### src/rtl/regfile_wb_arbiter.sv
// Write-back arbiter for the register file: ALU results have priority, long-unit results queue
// in an in-order FIFO, and a pending scoreboard tracks in-flight long ops. Optional WB_FWD_EN.
module regfile_wb_arbiter #(
  parameter int unsigned FIFO_DEPTH = 4,
  parameter int unsigned DATA_W     = 32,
  parameter int unsigned ADDR_W     = 5
) (
  input  logic                            clk,
  input  logic                            rst,
  input  logic                            alu_valid,
  input  logic [ADDR_W-1:0]               alu_reg,
  input  logic [DATA_W-1:0]               alu_data,
  output logic                            alu_stall,
  input  logic                            lu_valid,
  output logic                            lu_ready,
  input  logic [ADDR_W-1:0]               lu_reg,
  input  logic [DATA_W-1:0]               lu_data,
  input  logic                            iss_valid,
  input  logic [ADDR_W-1:0]               iss_reg,
  output logic [31:0]                     pending,
  output logic [$clog2(FIFO_DEPTH):0]     fifo_count,
  output logic                            RegWrite,
  output logic [ADDR_W-1:0]               Write_reg,
  output logic [DATA_W-1:0]               Write_data
`ifdef WB_FWD_EN
  ,
  input  logic [ADDR_W-1:0]               fwd_addr_1,
  input  logic [ADDR_W-1:0]               fwd_addr_2,
  output logic                            fwd_hit_1,
  output logic                            fwd_hit_2,
  output logic [DATA_W-1:0]               fwd_data_1,
  output logic [DATA_W-1:0]               fwd_data_2
`endif
);

  localparam int unsigned PW = $clog2(FIFO_DEPTH);
  localparam int unsigned CW = PW + 1;
  localparam logic [CW-1:0] FullCnt = CW'(FIFO_DEPTH);

  logic [ADDR_W-1:0] mem_reg_q  [FIFO_DEPTH];
  logic [DATA_W-1:0] mem_data_q [FIFO_DEPTH];
  logic [PW-1:0]     wptr_q, wptr_d, rptr_q, rptr_d;
  logic [CW-1:0]     count_q, count_d;
  logic [31:0]       pending_q, pending_d;
  logic              regwrite_q, regwrite_d;
  logic [ADDR_W-1:0] wreg_q, wreg_d;
  logic [DATA_W-1:0] wdata_q, wdata_d;

  logic alu_win, push, pop, accept;

  always_comb begin
    alu_stall = (count_q == FullCnt);
    lu_ready  = (count_q != FullCnt);
    accept    = lu_valid & lu_ready;
    // r0 destinations complete the handshake but never enter the queue
    push      = accept & (lu_reg != '0);
    alu_win   = alu_valid & ~alu_stall & (alu_reg != '0);
    pop       = ~alu_win & (count_q != '0);
  end

  always_comb begin
    wptr_d     = wptr_q;
    rptr_d     = rptr_q;
    count_d    = count_q;
    regwrite_d = 1'b0;
    wreg_d     = wreg_q;
    wdata_d    = wdata_q;
    pending_d  = pending_q;

    if (push) wptr_d = wptr_q + PW'(1);
    if (pop)  rptr_d = rptr_q + PW'(1);
    if (push && !pop) begin
      count_d = count_q + CW'(1);
    end else if (pop && !push) begin
      count_d = count_q - CW'(1);
    end

    if (alu_win) begin
      regwrite_d = 1'b1;
      wreg_d     = alu_reg;
      wdata_d    = alu_data;
    end else if (pop) begin
      regwrite_d = 1'b1;
      wreg_d     = mem_reg_q[rptr_q];
      wdata_d    = mem_data_q[rptr_q];
    end

    // Clear before set so a same-cycle issue to the retiring register stays pending
    if (pop) pending_d[32'(mem_reg_q[rptr_q])] = 1'b0;
    if (iss_valid) pending_d[32'(iss_reg)] = 1'b1;
    pending_d[0] = 1'b0;
  end

  always_ff @(posedge clk) begin
    if (rst) begin
      wptr_q     <= '0;
      rptr_q     <= '0;
      count_q    <= '0;
      pending_q  <= '0;
      regwrite_q <= 1'b0;
      wreg_q     <= '0;
      wdata_q    <= '0;
    end else begin
      wptr_q     <= wptr_d;
      rptr_q     <= rptr_d;
      count_q    <= count_d;
      pending_q  <= pending_d;
      regwrite_q <= regwrite_d;
      wreg_q     <= wreg_d;
      wdata_q    <= wdata_d;
    end
  end

  always_ff @(posedge clk) begin
    if (push) begin
      mem_reg_q[wptr_q]  <= lu_reg;
      mem_data_q[wptr_q] <= lu_data;
    end
  end

  assign pending    = pending_q;
  assign fifo_count = count_q;
  assign RegWrite   = regwrite_q;
  assign Write_reg  = wreg_q;
  assign Write_data = wdata_q;

`ifdef WB_FWD_EN
  // Bypass the value being committed this cycle to decode readers
  always_comb begin
    fwd_hit_1  = regwrite_q & (wreg_q == fwd_addr_1) & (fwd_addr_1 != '0);
    fwd_hit_2  = regwrite_q & (wreg_q == fwd_addr_2) & (fwd_addr_2 != '0);
    fwd_data_1 = fwd_hit_1 ? wdata_q : '0;
    fwd_data_2 = fwd_hit_2 ? wdata_q : '0;
  end
`endif

endmodule

### config.mk
export PLATFORM = asap7
export DESIGN_NAME = regfile_wb_arbiter
export DESIGN_NICKNAME = d
export VERILOG_FILES = /design/src/rtl/regfile_wb_arbiter.sv
export SDC_FILE = /design/constraint.sdc
export NUM_CORES = 1
export LEC_CHECK = 0
export ABC_AREA = 1
export BUFFER_PORTS_ARGS = -buffer_cell BUFx2_ASAP7_75t_R
export CORE_AREA = 1.2 1.2 17.8 18
export CORNER = TC
export CTS_CLUSTER_SIZE = 14
export DETAILED_ROUTE_END_ITERATION = 6
export DIE_AREA = 0 0 19 19.2
export PLACE_DENSITY = 0.88
export SLEW_MARGIN = 20
export SYNTH_ARGS = -nofsm -noshare
export SYNTH_HDL_FRONTEND = slang
export SYNTH_SLANG_ARGS = --single-unit
### constraint.sdc
# times in ps, capacitances in fF
create_clock -name clk -period 340 [get_ports clk]
set_clock_uncertainty 5 [all_clocks]
set_input_delay 17 -clock clk [delete_from_list [all_inputs] [get_ports clk]]
set_output_delay 17 -clock clk [all_outputs]
set_load 2 [all_outputs]
After elaboration in Yosys (flattened, before gate mapping)
Memory sizes are Yosys's and may differ from the RTL's. A register that Yosys moved wholly into a read port is not among the register bits.
Cells that the tools add are included.
{"block": "classes", "addsub": 4, "n_div": 0, "magnitude_cmp": 4, "eq_ne": 2, "n_bitwise": 10, "mux": 20, "shifts": 0, "reduce_logical": 11, "mul": 0}
{"op": "32-bit 2-to-1 mux", "count": 4}
{"op": "32-bit AND", "count": 1}
{"op": "32-bit inverter", "count": 1}
{"op": "32-bit bitwise OR", "count": 1}
{"op": "5-bit by 6-bit less-than comparator with 1-bit output (second input constant)", "count": 2}
{"op": "1-bit demux with 5-bit select", "count": 2}
{"op": "5-bit by 1-bit >= comparator with 1-bit output (second input constant)", "count": 2}
{"op": "5-bit 2-to-1 mux", "count": 2}
{"op": "5-bit nonzero test", "count": 2}
{"op": "2-bit 2-to-1 mux", "count": 4}
{"op": "1-bit 2-to-1 mux", "count": 6}
{"op": "3-bit 2-to-1 mux", "count": 2}
{"op": "1-bit AND", "count": 5}
{"op": "2-bit by 1-bit adder with 2-bit output (second input constant)", "count": 2}
{"op": "1-bit logical AND", "count": 4}
{"op": "2-bit nonzero test", "count": 2}
{"op": "3-bit by 1-bit adder with 3-bit output (second input constant)", "count": 1}
{"op": "3-bit == test (second input constant)", "count": 1}
{"op": "3-bit inequality test (second input constant)", "count": 1}
{"op": "3-bit nonzero test", "count": 1}
{"op": "3-bit by 1-bit subtractor with 3-bit output (second input constant)", "count": 1}
{"op": "1-bit logical NOT", "count": 2}
{"op": "1-bit inverter", "count": 2}
{"block": "word_totals", "mem_bits_ro": 0, "ff_bits": 77, "word_cells": 61, "output_inout_bits": 75, "ramBits": 148, "memories": 2, "latchBits": 0}
{"name": "mem_data_q", "words": 4, "word_bits": 32, "rd": 1, "rd_ports_with_merged_regs": 1, "write_ports": 1, "line_no": "41", "source": "logic [DATA_W-1:0] mem_data_q [FIFO_DEPTH];"}
{"name": "mem_reg_q", "words": 4, "word_bits": 5, "rd": 1, "rd_ports_with_merged_regs": 1, "write_ports": 1, "line_no": "40", "source": "logic [ADDR_W-1:0] mem_reg_q [FIFO_DEPTH];"}

Logic depth before layout (Yosys ltp)
Gate-level depths: netlist of the first run.
{"block": "depth", "depth_word": 9, "depth_mapped": 10, "mapped_depth_nobuf": 8}

Least setup slack after synthesis of the first run
OpenSTA, ideal clock, no wires.
{"block": "synth_path", "path_type": "register -> register", "from": "reg count_q[0] (netlist: fifo_count[0])", "to": "mem mem_data_q[3][10]", "setup_slack_ps": 36.2, "arrival_time_ps": 277.9, "path_stages_with_launch": 9, "period_less_slack_ps": 303.8, "required_time_ps": 314.1, "cell_sequence": "DFFHQNx1 > NAND2x2 > OAI21x1 > AOI21x1 > INVx2 > OR3x1 > BUFx3 > BUFx6f > AOI21x1"}
{"block": "synth_between", "elab_chain_cells": 5}
{"item": "start, declared", "line_no": "43", "source": "logic [CW-1:0] count_q, count_d;"}
{"item": "start signal, assigned", "line_no": "106", "source": "count_q <= count_d;"}
{"item": "3-bit inequality test", "line_no": "53", "source": "lu_ready = (count_q != FullCnt);"}
{"item": "1-bit AND", "line_no": "54", "source": "accept = lu_valid & lu_ready;"}
{"item": "1-bit AND", "line_no": "56", "source": "push = accept & (lu_reg != '0);"}
{"item": "1-bit 2-to-1 mux", "line_no": "115", "source": "if (push) begin"}
{"item": "1-bit 2-to-1 mux (implied by the code)", "line_no": "117", "source": "mem_data_q[wptr_q] <= lu_data;"}
{"item": "end, declared", "line_no": "41"}
No other way between the ends.

==> impl_metrics.tcl, run 1 <==
set metrics [dict create \
    synth.area.top_cells "DFFHQNx1, AO21x1, AOI21x1" \
    status "finished with violations" \
    wl_m2_um 1340 \
    wl_m4_um 578 \
    top_layer "M5" \
    cts.sinks 226 \
    clk_pin_slew_worst_paths_ps 16 \
    num-nets-final 1872 \
    root_buffer "BUFx4" \
    core.rowCount 61 \
    synth_ff_type "DFFHQNx1" \
    worst_pin_slew_ps 189 \
    power.leakage_nw 181 \
    synth_cell_types 24 \
    min_period_ps 348 \
    fin_ws_ps -7.84 \
    worstPathArrival_ps 426 \
    postPlaceCellArea_um2 170 \
    cp-start-kind "flop" \
    cp-endpoint "Write_data[23]" \
    core_um2 272 \
    grt_use_total_pct 12.4 \
    clockBufferDepth 3 \
    violations "negative setup slack" \
    post_drt_via_cell_ratio 7.16 \
    synth_fp_nets 1361 \
    dp_hpwl_um 2330 \
    yosysTopAreaCellShare_pct 41.3 \
    ios 159 \
    largest-register "mem_data_q" \
    synth_area_um2 159 \
    path_class "flop to flop" \
    firstDrtPassIters 4 \
    rr_worst_depth 8 \
    drtAntennaViolNets 0 \
    async_flop_share_pct 0 \
    setup_viol_count_final 3 \
    pre_cts_slack_ps 31.6 \
    cts_tree "done" \
    m3WireLength_um 2040 \
    htreeDepth 1 \
    dieArea_um2 365 \
    relSlewSlack_pct 40.8 \
    seq_area_frac_synth_pct 41.3 \
    drive_gt1_share_pct 35.4 \
    fp.dieH_um 19.2 \
    grt_first_pass_wirelength_um 6030 \
    largest_register_ffs 128 \
    p_per_area_nw_per_um2 15500 \
    drc 0 \
    required_ps 418 \
    vdd_drop_max_mv 8.01 \
    fmax_ghz 2.87 \
    wl_per_cell_um 2.13 \
    port_buffers 157 \
    drt-initial-drc-count 357 \
    clk_latency_ps 98 \
    finish.utilization_pct 75.4 \
    syn_avg_cell_area_um2 0.125 \
    critPathCaptureType "flop" \
    synth_area_leader_cell "DFFHQNx1" \
    power.total_mw 3.19 \
    start_util_pct 58.6 \
    slew_viol_final 0 \
    die_w_um 19 \
    vias 13800 \
    hold_path.class "input pin to flop" \
    r2r-end "Write_data[23]" \
    yosysWarnings 1 \
    rsz0062_at_grt "true" \
    ys_top_cells_by_count "DFFHQNx1, AO21x1, NOR2x1, AOI21x1, INVx1" \
    timing.final.crit_share_pct 102 \
    grt_max_degree 99 \
    numCtsBuffers 26 \
    grt_pass1_vias 12200 \
    rrSetupSlack_ps -8 \
    postSynthCellCount 1277 \
    path_max_fanout 98 \
    overflow 0 \
    syn2layout_area_growth_pct 28.7 \
    yosysMostFrequentCell "DFFHQNx1" \
    n_antenna_cell 0 \
    finalHoldViolations 0 \
    whs_ps 3.29 \
    cap_violations 0 \
    gp_congestion 0.551 \
    stdcell_area_um2 205 \
    totalWireLength_um 4110 \
    synth-seq-cells 226 \
]
## per-layer routing
metal	vias up	global-route usage (%)
M1	5238	-
M2	7183	28.8
M3	1201	26.2
M4	147	2.47
M5	0	2.66
M6	0	0
M7	-	0
## area by class of cell
class                   count  area [um^2]
multi-input cells         795         78.8
fillers                  1065         66.9
clock inverters             1        0.321
repair buffers            580         43.9
flip-flops and latches    226         65.9
tie cells                   1       0.0437
inverters                 158         6.98
well taps                 122         3.56
clock buffers              41         5.79
## how the worst min path moves through the flow
| stage | from | to | slack (ps) | cells after the start |
|---|---|---|---|---|
| floorplan | lu_data[0] | mem_data_q[0][0] | 18 | 2 |
| global placement | alu_data[2] | Write_data[2] | 40 | 3 |
| detailed placement | alu_data[1] | Write_data[1] | 40 | 3 |
| CTS | alu_data[17] | Write_data[17] | -47 | 4 |
| global route | alu_data[5] | Write_data[5] | 0.4 | 7 |
| finish | alu_valid | RegWrite | 3 | 6 |
## report_power, final
part / total (mW) / switching (mW) / internal, mW
registers: 1.39 / 0.163 / 1.22
clock network: 0.588 / 0.276 / 0.312
logic: 1.21 / 0.677 / 0.537
## cell families (layout without fill, tap and decap cells)
family                 count (synthesis)  count (layout)  share of synthesized area (%)
AND/OR/NAND/NOR                      361             361                           21.0
XOR/XNOR                               1               1                          0.101
AO/OA/AOI/OAI                        433             433                           28.3
buffers and inverters                255             780                           9.23
other                                  1               1                         0.0274
flip-flops                           226             226                           41.3
## what timing repair did
| action | CTS | global route |
|---|---|---|
| resized for setup | 0 | 5 |
| hold buffers | 308 | 75 |
| endpoints found under the hold margin | 218 | 58 |
| setup buffers | 0 | 9 |
| endpoints found under the setup margin | 0 | 19 |
## critical path: stages, from the launching register on
cell and delay (ps):
DFFHQNx1 67, INVx3 23, BUFx24 36, AO21x1 49, AO21x1 23, AO21x1 23, NAND2x1 11, AO21x1 19
BUFx2 18
## cell usage in the layout, fill, tap and decap left out
cell type	n
BUFx24	1
NAND2x2	1
NOR2x1	166
AOI21x1	154
XOR2x2	1
BUFx3	29
AOI22x1	5
BUFx4f	4
AND2x2	6
TIELOx1	1
BUFx12	1
AND4x1	60
BUFx8	24
INVx2	3
OAI21x1	49
OA21x2	2
BUFx2	550
NAND3x1	12
AO21x1	206
CKINVDCx5p33	1
NAND2x1	71
OR3x1	8
BUFx10	1
DFFHQNx1	226
INVx3	1
INVx1	154
OAI22x1	17
NOR2x2	2
AND3x1	35
BUFx6f	8
BUFx4	3
## stage by stage
stage,cells,TNS (ps)
floorplan,1277,0
global placement,1490,0
detailed placement,1490,0
CTS,1840,0
global route,1924,-32.0
finish,1924,-15.5
Power figures use the tool's default switching activity.
==> inputs of run 2 (changes only) <==
--- a/config.mk
+++ b/config.mk
@@ -7,11 +7,12 @@
 export LEC_CHECK = 0
 export ABC_AREA = 1
 export BUFFER_PORTS_ARGS = -buffer_cell BUFx2_ASAP7_75t_R
-export CORE_AREA = 1.2 1.2 17.8 18
+export CAP_MARGIN = 15
+export CORE_AREA = 1.2 1.2 18.7 17.1
 export CORNER = TC
 export CTS_CLUSTER_SIZE = 14
 export DETAILED_ROUTE_END_ITERATION = 6
-export DIE_AREA = 0 0 19 19.2
+export DIE_AREA = 0 0 19.9 18.3
 export PLACE_DENSITY = 0.88
 export SLEW_MARGIN = 20
 export SYNTH_ARGS = -nofsm -noshare
==> run 2 against run 1 <==
The run still ends with negative setup slack unresolved; register-to-register slack better by 6 ps; fmax is 1.7% higher; non-clock buffer count shrank 7; total power is 0.20% lower; largest power group unchanged; worst setup slack gained 5.9 ps; utilization down 0.47 points; routed wire length increased by 2.0%; combinational power about the same; flip-flop and latch count is the same; via count increased by 0.76%.
==> impl_metrics.tcl, run 2 (synthesis gave the netlist of run 1 again) <==
set metrics [dict create \
    power.leakage_nw 181 \
    grt_use_total_pct 12.5 \
    slew_viol_final 0 \
    fmax_ghz 2.92 \
    grt_pass1_vias 12300 \
    status "finished with violations" \
    dp_cells 1489 \
    overflow 0 \
    num-nets-final 1865 \
    root_buffer "BUFx4" \
    critPathCaptureType "flop" \
    vdd_drop_max_mv 4.86 \
    layout_commonest_cell "BUFx2" \
    violations "negative setup slack" \
    worstPathArrival_ps 430 \
    fp.dieH_um 18.3 \
    rrSetupSlack_ps -2 \
    path_max_fanout 28 \
    core_um2 273 \
    wl_per_cell_um 2.19 \
    port_buffers 157 \
    start_util_pct 58.4 \
    setup_viol_count_final 1 \
    dp_hpwl_um 2380 \
    core.rowCount 58 \
    grt_max_degree 64 \
    numCtsBuffers 26 \
    cp-start-kind "flop" \
    firstDrtPassIters 4 \
    power.total_mw 3.18 \
    dieArea_um2 364 \
    finalNonFillerCells 1914 \
    hold_path.class "input pin to flop" \
    gp_congestion 0.555 \
    reg2reg_from "fifo_count[1]" \
    vias 13900 \
    post_drt_via_cell_ratio 7.25 \
    min_period_ps 342 \
    hp-start "alu_data[30]" \
    clk_latency_ps 99 \
    fillers 1033 \
    drive_gt1_share_pct 35.3 \
    drc 0 \
    relSlewSlack_pct 36.7 \
    setup_tns_ps -1.89 \
    seq_area_um2 65.9 \
    holdPathStages 7 \
    syn2layout_area_growth_pct 28.4 \
    clockBufferDepth 3 \
    drtAntennaViolNets 0 \
    path_class "flop to flop" \
    die_w_um 19.9 \
    drt-initial-drc-count 279 \
    r2r-end "mem_data_q[2][19]" \
    cts.sinks 226 \
    multi_input_area_um2 78.8 \
    largest_register_ffs 128 \
    p_per_area_nw_per_um2 15600 \
    fin_ws_ps -1.89 \
    htreeDepth 1 \
    mostFrequentLayoutCells "BUFx2, DFFHQNx1, AO21x1" \
    required_ps 428 \
    cts_tree "done" \
    clk_pin_slew_worst_paths_ps 17 \
    n_antenna_cell 0 \
    hold-path-endpoint "Write_data[30]" \
    rr_worst_depth 10 \
    cap_violations 0 \
    largest-register "mem_data_q" \
    finalHoldViolations 0 \
    ios 159 \
    timing.final.crit_share_pct 101 \
    totalWireLength_um 4190 \
    finish.utilization_pct 74.9 \
    grt_first_pass_wirelength_um 6060 \
    worst_pin_slew_ps 203 \
]
## run 2: cell types whose count changed in the layout (fill, tap and decap cells not counted), moves of 2 or more
cell    before  now
BUFx4f       4    8
BUFx6f       8   10
BUFx2      550  540
BUFx4        3    6
BUFx3       29   27
## run 2: timing repair
action,4_1_cts,5_1_grt
setup endpoints to repair,0,29
resized for setup,0,8
hold endpoints to repair,222,49
setup buffers,0,5
hold buffers,310,63
## run 2: power by group
part / switching, mW / total (mW) / leakage (nW) / internal, mW
combinational: 0.675 / 1.19 / 122 / 0.512
sequential: 0.161 / 1.39 / 51.0 / 1.22
clock: 0.280 / 0.611 / 8.03 / 0.331
total: 1.12 / 3.18 / 181 / 2.07
## run 2: worst max-delay path by stage
| stage | start | to | slack (ps) |
|---|---|---|---|
| 2_1_floorplan | fifo_count[0] | mem_data_q[3][10] | 36 |
| 3_3_place_gp | fifo_count[1] | Write_data[2] | 29 |
| 3_5_place_dp | fifo_count[2] | Write_data[1] | 21 |
| 4_1_cts | fifo_count[1] | mem_data_q[2][5] | 3 |
| 5_1_grt | fifo_count[1] | mem_data_q[2][12] | -7 |
| 6_report | fifo_count[1] | mem_data_q[2][19] | -2 |
## run 2: per-stage QoR
step	area, um^2	hold WS (ps)	worst slack [ps]
final	205	3.06	-1.89
after global routing	205	0.140	-6.78
after CTS	199	-45.6	2.77
after detailed placement	170	40.3	21.0
after global placement	170	39.8	29.4
after floorplan	159	18.1	36.2
## run 2: layout make-up
class                      instances  share of cell area [%]
clock buffer                      45                    3.06
inverter                         158                    3.41
multi-input combinational        795                    38.5
sequential                       226                    32.2
tap                              116                    1.65
tie                                1                  0.0214
timing repair buffer             573                    21.2
## run 2: per-layer routing
metal	wire length, um	track usage, %	up-vias
M4	642	3.33	185
M3	2080	25.7	1242
M7	0	0	-
M6	0	0	0
M5	180	2.81	2
M2	1290	28.8	7217
M1	-	-	5227
## run 2: critical path, cell delays in order, from the launching register on
cell and delay [ps]:
DFFHQNx1 64, NAND2x2 29, OAI21x1 15, AOI21x1 22, INVx2 21, OR3x1 44, BUFx12 37, NOR2x1 22
BUFx2 24, AOI21x1 9, BUFx2 22
==> inputs of run 3 (changes only) <==
--- a/config.mk
+++ b/config.mk
@@ -13,7 +13,8 @@
 export CTS_CLUSTER_SIZE = 14
 export DETAILED_ROUTE_END_ITERATION = 6
 export DIE_AREA = 0 0 19.9 18.3
-export PLACE_DENSITY = 0.88
+export PLACE_DENSITY = 0.82
+export REMOVE_ABC_BUFFERS = 1
 export SLEW_MARGIN = 20
 export SYNTH_ARGS = -nofsm -noshare
 export SYNTH_HDL_FRONTEND = slang
==> run 3 against run 2 <==
The run now ends clean; clock-buffer cell count unchanged; critical path depth is the same; routed wire length down 9.1%; worst setup slack improved by 8.0 ps; fmax rose by 2.4%; sequential power about the same; combinational power is 4% lower; global-route usage fell by 0.67 points; die area is the same; final cell count decreased by 0.26%; hold slack better by 0.89 ps; sequential share of layout area up 0.12 points.
==> impl_metrics.tcl, run 3 (synthesis gave the netlist of run 1 again) <==
set metrics [dict create \
    status "finished clean" \
    grt_first_pass_wirelength_um 5760 \
    setup_viol_count_final 0 \
    top_layer "M5" \
    r2r-end "mem_data_q[3][24]" \
    largest_register_ffs 128 \
    dp_hpwl_um 2220 \
    rr_worst_depth 10 \
    largest-register "mem_data_q" \
    hold-path-endpoint "Write_data[17]" \
    root_buffer "BUFx4" \
    finalHoldViolations 0 \
    slew_viol_final 0 \
    core.rowCount 58 \
    wl_m2_um 1290 \
    drive_gt1_share_pct 35.4 \
    reg2reg_from "fifo_count[0]" \
    critPathCaptureType "flop" \
    dieArea_um2 364 \
    clk_pin_slew_worst_paths_ps 16 \
    mostFrequentLayoutCells "BUFx2, DFFHQNx1, AO21x1" \
    min_period_ps 334 \
    holdPathStages 7 \
    n_antenna_cell 0 \
    num-nets-final 1861 \
    wl_m4_um 483 \
    layout_commonest_cell "BUFx2" \
    path_max_fanout 36 \
    drtAntennaViolNets 0 \
    cts.sinks 226 \
    clockBufferDepth 3 \
    grt_max_degree 71 \
    rrSetupSlack_ps 6 \
    grt_pass1_vias 12000 \
    core_um2 273 \
    grt_use_total_pct 11.8 \
    worstPathArrival_ps 422 \
    vdd_drop_max_mv 5.05 \
    cts_tree "done" \
    wl_per_cell_um 1.99 \
    m3WireLength_um 1910 \
    hold_path.class "input pin to flop" \
    cp-start-kind "flop" \
    hp-start "alu_data[17]" \
    post_drt_via_cell_ratio 6.95 \
    worst_pin_slew_ps 110 \
    totalWireLength_um 3810 \
    setup_tns_ps 0 \
    clk_latency_ps 98 \
    drc 0 \
    path_class "flop to flop" \
    p_per_area_nw_per_um2 15300 \
    gp_congestion 0.543 \
    die_w_um 19.9 \
    timing.final.crit_share_pct 98.2 \
    firstDrtPassIters 6 \
    required_ps 429 \
    power.leakage_nw 179 \
    fp.dieH_um 18.3 \
    numCtsBuffers 27 \
    port_buffers 157 \
    cap_violations 0 \
    start_util_pct 58.4 \
    vias 13300 \
    ios 159 \
    syn2layout_area_growth_pct 28.0 \
    fmax_ghz 2.99 \
    htreeDepth 1 \
    power.total_mw 3.13 \
    relSlewSlack_pct 65.5 \
    drt-initial-drc-count 239 \
    overflow 0 \
]
run 3: cell count changes in the layout (fill, tap and decap cells not counted), sizes merged:
cell / delta
BUF: -5
run 3: timing repair:
item,in CTS,in global routing
setup buffers,0,3
resized for setup,0,3
endpoints found under the hold margin,218,51
endpoints found under the setup margin,0,25
hold buffers,309,61
run 3: stage by stage:
step	setup slack, ps	std cells	utilization [%]	hold WS, ps	instance area [um^2]
2_1_floorplan	-346	1180	-	6.71	152
5_1_grt	-0.712	1909	74.7	0.324	204
4_1_cts	3.30	1844	72.9	-46.6	199
3_5_place_dp	15.3	1490	62.4	39.3	170
6_report	6.06	1909	74.7	3.95	204
3_3_place_gp	21.6	1490	62.4	39.7	170
run 3: power breakdown:
part	internal [mW]	leakage, nW	switching (mW)
clock	0.324	7.86	0.274
sequential	1.23	51.1	0.158
combinational	0.504	120	0.640
total	2.05	179	1.07
run 3: cell type report:
type | instances | area [um^2]
sequential | 226 | 65.9
tap | 116 | 3.38
clock buffer | 45 | 6.17
inverter | 158 | 7.04
multi-input combinational | 795 | 78.8
tie | 1 | 0.0437
fill | 1273 | 69.1
timing repair buffer | 568 | 42.7
run 3: worst max path at each step:
stage,cells past startpoint,to,from
3_5_place_dp,8,Write_data[2],fifo_count[0]
4_1_cts,10,mem_data_q[2][17],fifo_count[1]
2_1_floorplan,7,mem_data_q[2][0],fifo_count[1]
6_report,10,mem_data_q[3][24],fifo_count[0]
3_3_place_gp,9,Write_data[20],fifo_count[1]
5_1_grt,10,mem_data_q[3][24],fifo_count[0]
run 3: routing by layer:
layer	track usage (%)	up-vias
M1	-	5218
M2	27.4	6986
M3	24.6	929
M4	2.64	137
M5	2.68	0
M6	0	0
M7	0	-
run 3: critical path, stage by stage (launching register included):
cell and delay (ps):
DFFHQNx1 67, NAND2x2 26, OAI21x1 18, AOI21x1 24
INVx2 20, OR3x1 37, BUFx6f 33, NOR2x1 21
BUFx2 24, AOI21x1 8, BUFx2 22
